[src/rtl/hazard_stall_ctrl.sv]
// hazard_stall_ctrl -- pipeline stall/flush controller for the MIPS32 core.
//
// Works beside the EXE-stage forwarding unit and handles the hazards that
// forwarding cannot cover:
//   * load-use: one bubble while the loaded value is still in flight,
//   * multi-cycle mul/div: holds the front end for MDU_LATENCY cycles,
//   * taken branch resolved in EXE: flushes IF/ID and bubbles ID/EXE.
//
// Ports:
//   CLK, RST                 clock (rising edge), async active-high reset
//   SOURCE1_ID, SOURCE2_ID   rs / rt of the instruction in ID
//   TWO_SRC_ID               ID instruction actually reads rt
//   DESTINATION_EXE          destination register of the EXE instruction
//   MEM_READ_EXE             EXE instruction is a load
//   MDU_START_ID             ID instruction is mul/div
//   BRANCH_TAKEN_EXE         taken branch/jump resolved in EXE
//   PC_WRITE_EN              PC register enable
//   IF_ID_WRITE_EN           IF/ID register enable
//   ID_EXE_BUBBLE            load a NOP into ID/EXE
//   IF_ID_FLUSH              clear IF/ID to a NOP
//   MDU_BUSY                 mul/div wait sequence in progress
//
// Optional build macro HAZARD_STATS_EN adds two free-running 32-bit
// counters: STALL_CYCLES (cycles with PC held) and FLUSH_COUNT (cycles
// with IF/ID flushed). Both are cleared by RST and wrap.

module hazard_stall_ctrl #(
  parameter int REG_ADDR_LEN = 5,
  parameter int MDU_LATENCY  = 4   // legal range 1..15
) (
  input  logic                    CLK,
  input  logic                    RST,
  input  logic [REG_ADDR_LEN-1:0] SOURCE1_ID,
  input  logic [REG_ADDR_LEN-1:0] SOURCE2_ID,
  input  logic                    TWO_SRC_ID,
  input  logic [REG_ADDR_LEN-1:0] DESTINATION_EXE,
  input  logic                    MEM_READ_EXE,
  input  logic                    MDU_START_ID,
  input  logic                    BRANCH_TAKEN_EXE,
  output logic                    PC_WRITE_EN,
  output logic                    IF_ID_WRITE_EN,
  output logic                    ID_EXE_BUBBLE,
  output logic                    IF_ID_FLUSH,
  output logic                    MDU_BUSY
`ifdef HAZARD_STATS_EN
  ,
  output logic [31:0]             STALL_CYCLES,
  output logic [31:0]             FLUSH_COUNT
`endif
);

  // Two of the four encodings are unused; the default arm maps them to RUN.
  typedef enum logic [1:0] {
    RUN      = 2'b00,
    MDU_WAIT = 2'b01
  } state_e;

  // The RUN cycle that launches the mul/div is not part of the wait, so the
  // counter is loaded with LATENCY-1 and the wait ends on the cycle it reads 0.
  localparam logic [3:0] MDU_LOAD = 4'(MDU_LATENCY - 1);

  state_e     state_q, state_d;
  logic [3:0] cnt_q, cnt_d;
  logic       load_use;

  logic pc_write_en, if_id_write_en, id_exe_bubble, if_id_flush, mdu_busy;

  // $zero is hard-wired, so a load targeting it can never create a hazard.
  assign load_use = MEM_READ_EXE && (DESTINATION_EXE != '0) &&
                    ((SOURCE1_ID == DESTINATION_EXE) ||
                     (TWO_SRC_ID && (SOURCE2_ID == DESTINATION_EXE)));

  always_comb begin
    // NOTE: every signal gets a default before the case so no path leaves it
    // unassigned; otherwise synthesis infers a latch.
    state_d        = state_q;
    cnt_d          = cnt_q;
    pc_write_en    = 1'b1;
    if_id_write_en = 1'b1;
    id_exe_bubble  = 1'b0;
    if_id_flush    = 1'b0;
    mdu_busy       = 1'b0;

    unique case (state_q)
      RUN: begin
        if (BRANCH_TAKEN_EXE) begin
          // Wrong-path instructions in IF and ID are both discarded; the held
          // hazards go with them, so load_use / MDU_START_ID are moot.
          id_exe_bubble = 1'b1;
          if_id_flush   = 1'b1;
        end else if (load_use) begin
          // One bubble suffices: next cycle the load sits in MEM and the
          // forwarding unit supplies the value. A pending mul/div in ID is
          // simply held and re-evaluated next cycle.
          pc_write_en    = 1'b0;
          if_id_write_en = 1'b0;
          id_exe_bubble  = 1'b1;
        end else if (MDU_START_ID) begin
          state_d = MDU_WAIT;
          cnt_d   = MDU_LOAD;
        end
      end
      MDU_WAIT: begin
        mdu_busy       = 1'b1;
        pc_write_en    = 1'b0;
        if_id_write_en = 1'b0;
        id_exe_bubble  = 1'b1;
        if (cnt_q == 4'd0) begin
          state_d = RUN;
        end else begin
          cnt_d = cnt_q - 4'd1;
        end
      end
      default: begin
        state_d = RUN;
        cnt_d   = '0;
      end
    endcase

    // Reset must quiesce the pipeline immediately, not on the next edge.
    if (RST) begin
      pc_write_en    = 1'b0;
      if_id_write_en = 1'b0;
      id_exe_bubble  = 1'b1;
      if_id_flush    = 1'b1;
      mdu_busy       = 1'b0;
    end
  end

  // NOTE: sequential state uses non-blocking assignments so every flop
  // samples pre-edge values regardless of block evaluation order.
  always_ff @(posedge CLK or posedge RST) begin
    if (RST) begin
      state_q <= RUN;
      cnt_q   <= '0;
    end else begin
      state_q <= state_d;
      cnt_q   <= cnt_d;
    end
  end

  assign PC_WRITE_EN    = pc_write_en;
  assign IF_ID_WRITE_EN = if_id_write_en;
  assign ID_EXE_BUBBLE  = id_exe_bubble;
  assign IF_ID_FLUSH    = if_id_flush;
  assign MDU_BUSY       = mdu_busy;

`ifdef HAZARD_STATS_EN
  logic [31:0] stall_cycles_q, stall_cycles_d;
  logic [31:0] flush_count_q, flush_count_d;

  // Reset cycles are excluded implicitly: the flops are held clear while RST=1.
  always_comb begin
    stall_cycles_d = stall_cycles_q + {31'd0, ~pc_write_en};
    flush_count_d  = flush_count_q + {31'd0, if_id_flush};
  end

  always_ff @(posedge CLK or posedge RST) begin
    if (RST) begin
      stall_cycles_q <= '0;
      flush_count_q  <= '0;
    end else begin
      stall_cycles_q <= stall_cycles_d;
      flush_count_q  <= flush_count_d;
    end
  end

  assign STALL_CYCLES = stall_cycles_q;
  assign FLUSH_COUNT  = flush_count_q;
`endif

endmodule

[config.mk]
export PLATFORM = ihp-sg13g2
export DESIGN_NAME = hazard_stall_ctrl
export DESIGN_NICKNAME = d
export VERILOG_FILES = /design/src/rtl/hazard_stall_ctrl.sv
export SDC_FILE = /design/constraint.sdc
export NUM_CORES = 1
export LEC_CHECK = 0
export BUFFER_PORTS_ARGS = -buffer_cell sg13g2_buf_4
export CAP_MARGIN = 10
export CORE_AREA = 24 24 87 90
export DETAILED_ROUTE_END_ITERATION = 6
export DIE_AREA = 0 0 111 114
export PLACE_DENSITY = 0.38
export SYNTH_ARGS = -nofsm -noshare
export SYNTH_HDL_FRONTEND = slang
export SYNTH_SLANG_ARGS = --single-unit
[constraint.sdc]
create_clock -name CLK -period 1 [get_ports CLK]
set_input_delay 0.05 -clock CLK [delete_from_list [all_inputs] [get_ports CLK]]
set_output_delay 0.05 -clock CLK [all_outputs]
set_load 0.02 [all_outputs]
# Word level (Yosys, flattened, before mapping)

Cells that the tools add are included.

Flip-flop bits (word level): 6
Input port bits: 21
Output and inout bits: 5
Logic and storage cells: 43

Add/subtract/negate cells: 1
Equality and inequality tests: 8
Multiplexer cells: 23
Reductions and logical operators: 9

Operators by type and width:

| cell                  | count |
|---|---|
| $mux W4               | 4 |
| $mux W1               | 11 |
| $eq A5 B5 Y1          | 2 |
| $ne A2 B2 Y1 const B  | 5 |
| $mux W2               | 4 |
| $pmux W4 S2           | 1 |
| $reduce_and A4 Y1     | 2 |
| $reduce_bool A5 Y1    | 1 |
| $logic_not A4 Y1      | 1 |
| $pmux W1 S2           | 2 |
| $pmux W2 S2           | 1 |
| $sub A4 B1 Y4 const B | 1 |
| $logic_and A1 B1 Y1   | 3 |
| $eq A2 B1 Y1 const B  | 1 |
| $logic_not A2 Y1      | 1 |
| $logic_or A1 B1 Y1    | 1 |

# Depth between registers and ports, before layout

Gate-level depths: netlist of run 1.

Depth in word-level cells: 8
Gate-level depth with buffers: 6
Depth with buffers taken out: 5

# Worst setup path after synthesis of run 1

OpenSTA, ideal clock, no wires.

Path kind: input to output
Start point: input port SOURCE2_ID[0]
End point: output port PC_WRITE_EN
Arrival time: 849 ps
Data required time: 950 ps
Path slack: 101 ps
Stages: 6
Path buffers: 1
Cell sequence: xor2_1 nor4_1 a22oi_1 nor2_1 a21oi_1 buf_1

Cells in the longest elaborated chain, start to end: 8

RTL lines:

| item                 | line | source |
|---|---|---|
| from (decl)          | 34   | `input logic [REG_ADDR_LEN-1:0] SOURCE2_ID,` |
| $eq A5 B5 Y1         | 71   | `(TWO_SRC_ID && (SOURCE2_ID == DESTINATION_EXE)));` |
| $logic_and A1 B1 Y1  | 71   |  |
| $logic_or A1 B1 Y1   | 70   | `((SOURCE1_ID == DESTINATION_EXE) \|\|` |
| $logic_and A1 B1 Y1  | 69   | `assign load_use = MEM_READ_EXE && (DESTINATION_EXE != '0) &&` |
| $mux W1 (2 in a row) | -    |  |
| $pmux W1 S2          | -    |  |
| $mux W1              | -    |  |
| to (decl)            | 40   | `output logic PC_WRITE_EN,` |

Every way passes these cells.

# Worst setup path in the final report of run 1

Start point: register state_q[0]
End point: register cnt_q[1]

Cells in the longest elaborated chain, start to end: 3
Elaborated cells between the ends (all ways): 8
Classes of those cells: eq/ne (5); mux (1); reduce/logical (2)

RTL lines:

| item                                             | line | source |
|---|---|---|
| from (decl)                                      | 62   | `state_e state_q, state_d;` |
| from (signal assigned)                           | 137  | `state_q <= state_d;` |
| $eq A2 B1 Y1 or $logic_not A2 Y1 (tied branches) | 84   | `unique case (state_q)` |
| $ne A2 B2 Y1 (no line)                           | -    |  |
| $reduce_and A4 Y1 (no line)                      | -    |  |
| to (signal assigned)                             | 138  | `cnt_q <= cnt_d;` |
| to (decl)                                        | 63   | `logic [3:0] cnt_q, cnt_d;` |

Several ways; a longest one is shown, not always the timed one.
A chain may end at the register's enable or synchronous reset.

==> results of run 1 <==
[cells in the mapped netlist]
library cell  n  area [um^2]
a221oi_1      1         14.5
a22oi_1       1         10.8
or3_1         1         12.7
o21ai_1       3         27.2
xor2_1        9          131
nor2b_1       2         18.1
xnor2_1       1         14.5
nor2_1        7         50.8
a21o_1        1         12.7
buf_1         1         7.26
inv_1         6         32.7
nand2_1       4         29.0
nand3b_1      1         12.7
a21oi_2       1         14.5
a21oi_1       5         45.4
and2_1        1         9.07
nor4_1        1         10.9
a21o_2        1         14.5
and3_1        1         12.7
or4_1         1         14.5
dfrbpq_1      5          245
nor3_1        2         18.1
nand3_1       1         9.07
[layout make-up]
cell class	count	area [um^2]	share of cell area (%)
clock inverter	1	5.44	0.452
clock buffer	3	27.2	2.26
timing repair buffer	31	406	33.8
sequential	5	245	20.4
inverter	6	32.7	2.71
multi-input combinational	45	486	40.4
[final timing paths]
path	from	endpoint	slack, ps	cells past startpoint
min in group asynchronous	RST	cnt_q[1]	260	2
max in group asynchronous	RST	state_q[0]	720	2
min reg2reg	cnt_q[3]	cnt_q[3]	280	2
max	state_q[0]	cnt_q[1]	110	5
max reg2reg	state_q[0]	cnt_q[1]	110	5
min	MEM_READ_EXE	cnt_q[2]	240	4
[critical path, stage by stage, from the launching register on]
cell	delay [ps]
dfrbpq_1	180
inv_1	70
and3_1	180
a21o_2	140
a21oi_2	40
a221oi_1	150
[layer usage]
metal	global-route usage (%)	part of all wire, %
Metal3	4.80	53
Metal2	6.05	46
Metal5	0	0
Metal4	0	0.45
[registers in the layout (all words and copies together) (netlist names)]
register / cells
cnt_q: 4
state_q: 1
[power by group]
part | switching (mW) | internal (mW)
Sequential | 0.0394 | 0.384
Combinational | 0.221 | 0.225
Clock | 0.0523 | 0.0618
Total | 0.312 | 0.671
[repair_timing]
| action | in CTS | in global routing |
|---|---|---|
| setup buffers | 0 | 0 |
| resized for setup | 0 | 1 |
| setup endpoints to repair | 0 | 1 |
[placed cells by master, fill, tap and decap left out, types with 2 or more instances in the layout]
cell type,n
buf_4,25
xor2_1,9
inv_1,7
nor2_1,7
buf_1,6
a21oi_1,5
dfrbpq_1,5
nand2_1,4
o21ai_1,3
buf_2,3
nor3_1,2
[stage by stage]
| step | utilization, % | total power, mW |
|---|---|---|
| 6_report | 31.6 | 0.983 |
| 5_1_grt | 31.6 | 1.08 |
| 4_1_cts | 31.5 | 0.987 |
| 3_5_place_dp | 30.7 | 0.867 |
| 3_3_place_gp | 30.7 | 0.870 |
| 2_1_floorplan | - | 0.675 |
[logic make-up after synthesis]
group | synth area share, %
compound gates | 18.2
flops | 31.9
xor+xnor | 18.9
buf+inv | 5.20
simple gates | 25.8
==> flow_metrics.py, run 1 <==
metrics = {
    "sta": {
        "tightest_slew_ps": 186,
        "maxSlewViolCount": 0,
        "final-setup-viol-count": 0,
        "maxSlewHeadroom_pct": 92.6,
        "layout_setup_ws_ps": 111,
        "setup_tns_ps": 0,
        "finalCritPeriodShare_pct": 88.9,
        "rsz0062_at_grt": "false",
        "holdWs_ps": 239,
        "post-route-min-period_ps": 889,
        "drv_fanout": 0,
        "skew_ps": 2.98,
        "hold_viol": 0,
        "max_freq_ghz": 1.13,
    },
    "routing": {
        "wl_um": 2240,
        "wl_per_cell_um": 24.6,
        "ant_nets": 0,
        "wl_metal2_um": 1040,
        "via_per_inst": 5.11,
        "dr.pass1.iters": 3,
        "drt-initial-drc-count": 39,
        "post-route-drc-count": 0,
        "via_count": 465,
        "route.metal3.wl_um": 1190,
        "wl_metal4_um": 10,
    },
    "final_layout": {
        "fill_cells": 264,
        "antenna_cells": 0,
        "drive_above_1_share_pct": 34.1,
        "area_growth_pct": 56.7,
        "fin_nets": 113,
        "final_area_mm2": 0.00120,
        "fin_cells": 91,
    },
    "place": {
        "gp_congestion": 0.513,
        "placed_cells": 87,
        "pre_cts_slack_ps": 20.6,
        "place_hpwl_um": 1970,
        "portBuffers": 25,
        "place_area_mm2": 0.00117,
    },
    "clocking": {
        "numCtsBuffers": 3,
        "hold_buffers": 0,
        "cts_tree": "done",
        "h-tree-depth": 1,
        "clock_latency_ps": 140,
        "cts_buffer_depth": 2,
        "cts.sinks": 5,
        "clk_pin_slew_ps": 40,
        "root_buffer": "buf_2",
    },
    "synthesis": {
        "synth_seq_cells": 5,
        "syn_area_um2": 767,
        "yosysWarnings": 1,
        "synth_nets": 78,
        "synth_area_per_cell_um2": 13.5,
        "synth_cell_types": 23,
        "yosysSeqAreaShare_pct": 31.9,
        "syn_inst": 57,
    },
    "grt": {
        "grt_pass1_vias": 537,
        "overflow": 0,
        "antenna_found_initial": 0,
        "grt_use_total_pct": 2.68,
        "grt_max_degree": 8,
        "grt_pass1_wl_um": 3510,
    },
    "die": {
        "well_tap_count": 0,
        "rows": 16,
        "core_mm2": 0.00380,
        "io_pins": 26,
        "die_x_um": 111,
        "die_area_mm2": 0.0127,
        "start_util_pct": 20.2,
        "die_h_um": 114,
    },
    "critical_path": {
        "crit_required_ps": 1010,
        "end_kind": "flip-flop",
        "critical_path_class": "reg -> reg",
        "arrival_ps": 900,
        "worstSetupStartpointType": "flip-flop",
        "critPathMaxFanout": 5,
    },
    "power": {
        "ir_drop_uv": 7020,
        "leakage_nw": 169,
        "p_per_area_mw_per_mm2": 817,
    },
    "min_path": {
        "min_path_type": "in -> reg",
    },
    "run_status": {
        "outcome": "complete, no violations",
    },
    "run": {
        "maxCapViolations": 0,
    },
}
Note: power is estimated with default switching activity, not from simulation.
==> inputs of run 2 (changes only) <==
==> constraint.sdc (replaced) <==
create_clock -name CLK -period 1.1 [get_ports CLK]
set_input_delay 0.055 -clock CLK [delete_from_list [all_inputs] [get_ports CLK]]
set_output_delay 0.055 -clock CLK [all_outputs]
set_load 0.02 [all_outputs]
==> run 2 against run 1 <==
  * Utilization is 0.67 points lower
  * Final area is 2.1% lower
  * Critical path depth stayed put
  * Fmax is 5.9% lower
  * Combinational power is 14% lower
  * Critical endpoint unchanged
==> flow_metrics.py, run 2 (synthesized netlist as in run 1, its figures left out) <==
metrics = {
    "place": {
        "portBuffers": 25,
        "place_hpwl_um": 1930,
        "gp_congestion": 0.526,
        "place_area_mm2": 0.00114,
    },
    "die": {
        "die_x_um": 111,
        "core_mm2": 0.00380,
        "rows": 16,
        "well_tap_count": 0,
        "die_h_um": 114,
        "start_util_pct": 20.2,
        "io_pins": 26,
        "die_area_mm2": 0.0127,
    },
    "sta": {
        "post-route-min-period_ps": 945,
        "hold_viol": 0,
        "skew_ps": 1.43,
        "finalCritPeriodShare_pct": 85.9,
        "max_freq_ghz": 1.06,
        "setup_tns_ps": 0,
        "drv_fanout": 0,
        "final-setup-viol-count": 0,
        "maxSlewHeadroom_pct": 92.4,
        "rsz0062_at_grt": "false",
        "tightest_slew_ps": 191,
        "maxSlewViolCount": 0,
    },
    "run": {
        "maxCapViolations": 0,
    },
    "power": {
        "leakage_nw": 169,
        "ir_drop_uv": 5310,
        "p_per_area_mw_per_mm2": 738,
    },
    "critical_path": {
        "crit_required_ps": 1100,
        "critical_path_class": "reg -> reg",
        "rr_worst_depth": 5,
        "critPathBufInv": 1,
        "cp_slowest_cell": "and3_1",
        "worstSetupPathDepth": 5,
        "critPathMaxFanout": 6,
        "worstSetupStartpointType": "flip-flop",
        "arrival_ps": 950,
        "end_kind": "flip-flop",
        "max_stage_delay_ps": 200,
        "cp_cell_sequence": "inv_1, and3_1, a21o_2, a21oi_2, a221oi_1",
        "crit_family": "compound AO/OA/AOI/OAI gates",
    },
    "run_status": {
        "outcome": "complete, no violations",
    },
    "routing": {
        "post-route-drc-count": 0,
        "via_count": 467,
        "via_per_inst": 5.31,
        "ant_nets": 0,
        "drt-initial-drc-count": 10,
        "wl_per_cell_um": 24.2,
        "wl_metal2_um": 954,
        "dr.pass1.iters": 4,
        "wl_um": 2130,
        "wl_metal4_um": 7,
        "route.metal3.wl_um": 1170,
    },
    "min_path": {
        "min_path_type": "in -> reg",
        "whs_path_depth": 5,
    },
    "final_layout": {
        "reg_top3": "cnt_q (4), state_q (1)",
        "antenna_cells": 0,
        "final_cell_mix": "buf_4, xor2_1, inv_1, nor2_1",
        "top_register": "cnt_q",
        "fill_cells": 270,
        "final_common_cell": "buf_4",
        "fin_nets": 110,
        "drive_above_1_share_pct": 34.1,
        "area_growth_pct": 53.4,
        "final_area_mm2": 0.00118,
        "utilization_pct": 31.0,
        "largest_reg_flops": 4,
    },
    "grt": {
        "grt_pass1_vias": 555,
        "grt_max_degree": 8,
        "grt_use_total_pct": 2.58,
        "grt_pass1_wl_um": 3440,
        "antenna_found_initial": 0,
        "overflow": 0,
    },
    "clocking": {
        "cts_buffer_depth": 2,
        "cts_tree": "done",
        "cts_resized": 0,
        "root_buffer": "buf_2",
        "hold_buffers": 0,
        "h-tree-depth": 1,
        "clock_latency_ps": 140,
        "postCtsSetupRepairBufs": 0,
        "cts.sinks": 5,
        "clk_pin_slew_ps": 40,
        "numCtsBuffers": 3,
    },
}
==> run 2: cell types whose count changed in the layout (fill, tap and decap cells not counted) <==
cell,change
nor2b_1,+1
nor2b_2,-1
buf_1,-3
==> run 2: worst paths after layout <==
check | startpoint | to | slack, ps
worst max-delay path | state_q[0] | cnt_q[1] | 160
worst min-delay path | MEM_READ_EXE | cnt_q[3] | 220
worst min register to register | cnt_q[3] | cnt_q[3] | 280
min in group asynchronous | RST | cnt_q[2] | 250
worst max register to register | state_q[0] | cnt_q[1] | 160
max in group asynchronous | RST | cnt_q[3] | 830
==> run 2: area by class of cell <==
class,count,area [um^2],share of cell area [%]
Inverter,6,32.7,2.77
Sequential cell,5,245,20.8
Multi-Input combinational cell,45,483,41.0
Timing Repair Buffer,28,385,32.7
Clock buffer,3,27.2,2.31
Clock inverter,1,5.44,0.462
==> run 2: routing by layer <==
metal | share of wire (%) | up-vias | GRT usage, %
Metal5 | 0 | - | 0
Metal4 | 0.33 | 0 | 0
Metal3 | 55 | 4 | 4.97
Metal2 | 45 | 205 | 5.36
Metal1 | - | 258 | -
==> run 2: per-stage QoR <==
stage	cells	power, mW	hold slack, ps	setup slack, ps
3_3_place_gp	84	0.780	271	121
3_5_place_dp	84	0.775	275	89.3
6_report	88	0.869	220	155
4_1_cts	88	0.880	225	128
2_1_floorplan	57	0.614	166	191
5_1_grt	88	0.951	255	28.8
==> run 2: power breakdown <==
group          switching (mW)  internal (mW)
Sequential             0.0355          0.349
Combinational           0.190          0.191
Clock                  0.0466         0.0562
Total                   0.272          0.596
==> run 2: worst reg2reg max path, stage delays in order, from the launching register on <==
cell and delay [ps]:
dfrbpq_1 180, inv_1 90, and3_1 200, a21o_2 140, a21oi_2 40, a221oi_1 150
==> inputs of run 3 (changes only) <==
--- a/config.mk
+++ b/config.mk
@@ -5,7 +5,7 @@
 export SDC_FILE = /design/constraint.sdc
 export NUM_CORES = 1
 export LEC_CHECK = 0
-export BUFFER_PORTS_ARGS = -buffer_cell sg13g2_buf_4
+export BUFFER_PORTS_ARGS = -buffer_cell sg13g2_buf_2
 export CAP_MARGIN = 10
 export CORE_AREA = 24 24 87 90
 export DETAILED_ROUTE_END_ITERATION = 6
==> run 3 against run 2 <==
  * Total power shrank 3.5%
  * Final cell count is the same
  * Die area is the same
  * Global-route usage shrank 0.16 points
  * Utilization shrank 3.6 points
  * Clock skew is essentially flat
  * Register-to-register slack gained 50 ps
  * Sequential cell count is the same
  * Worst setup slack lost 3.3 ps
==> flow_metrics.py, run 3 (synthesized netlist as in run 1, its figures left out) <==
metrics = {
    "run_status": {
        "outcome": "complete, no violations",
    },
    "clocking": {
        "clk_pin_slew_ps": 40,
        "numCtsBuffers": 3,
        "hold_buffers": 0,
        "cts_resized": 0,
        "root_buffer": "buf_2",
        "h-tree-depth": 1,
        "postCtsSetupRepairBufs": 0,
        "cts.sinks": 5,
        "clock_latency_ps": 140,
        "cts_tree": "done",
        "cts_buffer_depth": 2,
    },
    "critical_path": {
        "crit_top_cell": "buf_2",
        "critical_path_class": "in -> out",
        "cp_cell_sequence": "buf_2, xor2_1, nor4_1, a22oi_1, nor2_1, a21oi_1, buf_2",
        "critPathBufInv": 2,
        "end_kind": "output pin",
        "crit_required_ps": 1040,
        "critPathMaxFanout": 3,
        "arrival_ps": 890,
        "max_stage_delay_ps": 160,
        "crit_family": "simple AND/OR/NAND/NOR gates",
        "cp_slowest_cell": "nor4_1",
        "worstSetupStartpointType": "input pin",
    },
    "final_layout": {
        "top_register": "cnt_q",
        "fill_cells": 279,
        "antenna_cells": 0,
        "area_growth_pct": 35.7,
        "final_cell_mix": "buf_2, xor2_1, inv_1, nor2_1",
        "final_common_cell": "buf_2",
        "multi_input_area_um2": 483,
        "fin_nets": 110,
        "utilization_pct": 27.4,
        "reg_top3": "cnt_q (4), state_q (1)",
        "seq_area_um2": 245,
        "largest_reg_flops": 4,
        "drive_above_1_share_pct": 34.1,
    },
    "routing": {
        "dr.pass1.iters": 3,
        "ant_nets": 0,
        "wl_per_cell_um": 23.5,
        "via_per_inst": 5.31,
        "drt-initial-drc-count": 22,
        "post-route-drc-count": 0,
        "wl_um": 2070,
        "via_count": 467,
    },
    "grt": {
        "grt_use_total_pct": 2.42,
        "grt_max_degree": 8,
        "grt_pass1_vias": 528,
        "grt_pass1_wl_um": 3220,
        "overflow": 0,
        "antenna_found_initial": 0,
    },
    "sta": {
        "finalCritPeriodShare_pct": 86.2,
        "drv_fanout": 0,
        "skew_ps": 1.10,
        "maxSlewViolCount": 0,
        "maxSlewHeadroom_pct": 92.7,
        "final-setup-viol-count": 0,
        "holdWs_ps": 216,
        "hold_viol": 0,
        "post-route-min-period_ps": 948,
        "max_freq_ghz": 1.05,
        "rsz0062_at_grt": "false",
        "tightest_slew_ps": 182,
        "setup_tns_ps": 0,
    },
    "die": {
        "rows": 16,
        "core_mm2": 0.00380,
        "well_tap_count": 0,
        "die_h_um": 114,
        "die_x_um": 111,
        "start_util_pct": 20.2,
        "io_pins": 26,
        "die_area_mm2": 0.0127,
    },
    "power": {
        "p_sw_mw": 0.274,
        "leakage_nw": 174,
        "p_int_mw": 0.564,
        "power.share.clock_pct": 12.3,
        "ir_drop_uv": 3570,
        "p_per_area_mw_per_mm2": 805,
        "seqPwrFrac_pct": 45.6,
        "combinationalPowerShare_pct": 42.1,
        "sw_frac_of_total_pct": 32.7,
        "total_power_mw": 0.838,
    },
    "min_path": {
        "min_path_type": "in -> reg",
    },
    "place": {
        "place_hpwl_um": 1820,
        "gp_congestion": 0.532,
        "portBuffers": 25,
    },
    "run": {
        "maxCapViolations": 0,
    },
}
[run 3: changes by cell type in the layout (fill, tap and decap cells not counted)]
| cell | delta |
|---|---|
| buf_4 | -25 |
| buf_2 | +25 |
[run 3: power by group through the flow]
| stage | registers, mW | logic [mW] | clock network, mW |
|---|---|---|---|
| after global routing | 0.392 | 0.397 | 0.116 |
| after global placement | 0.388 | 0.358 | 0 |
| after CTS | 0.385 | 0.358 | 0.105 |
| after detailed placement | 0.385 | 0.356 | 0 |
| final | 0.382 | 0.353 | 0.103 |
| after floorplan | 0.380 | 0.234 | 0 |
[run 3: final cells by class]
class / instances / area share, %
inverter: 6 / 3.14
clock inverter: 1 / 0.523
multi-input combinational: 45 / 46.3
clock buffer: 3 / 2.61
sequential: 5 / 23.5
timing repair buffer: 28 / 23.9
[run 3: stage by stage]
| step | setup slack (ps) | area, um^2 | cells |
|---|---|---|---|
| final | 152 | 1040 | 88 |
| after global routing | 13.9 | 1040 | 88 |
| after CTS | 136 | 1040 | 88 |
| after detailed placement | 78.5 | 1010 | 84 |
| after global placement | 106 | 1010 | 84 |
| after floorplan | 191 | 767 | 57 |
[run 3: worst min-delay path: cells and delay by family]
| family | cells | cell delay, ps |
|---|---|---|
| AO/OA/AOI/OAI | 2 | 110 |
| buffers and inverters | 1 | 60 |
| AND/OR/NAND/NOR | 2 | 110 |
[run 3: layer usage]
layer / share of wire (%) / routed length (um) / global-route usage (%)
Metal2: 45 / 934 / 5.17
Metal3: 54 / 1130 / 4.55
Metal4: 0.48 / 10 / 0
Metal5: 0 / 0 / 0
[run 3: final timing paths]
kind | cells past startpoint | to | start | slack, ps
max | 7 | PC_WRITE_EN | DESTINATION_EXE[1] | 150
min | 5 | cnt_q[3] | MEM_READ_EXE | 220
max reg2reg | 5 | cnt_q[1] | state_q[0] | 210
min reg2reg | 2 | cnt_q[3] | cnt_q[3] | 280
max in group asynchronous | 2 | cnt_q[3] | RST | 810
min in group asynchronous | 2 | state_q[0] | RST | 260
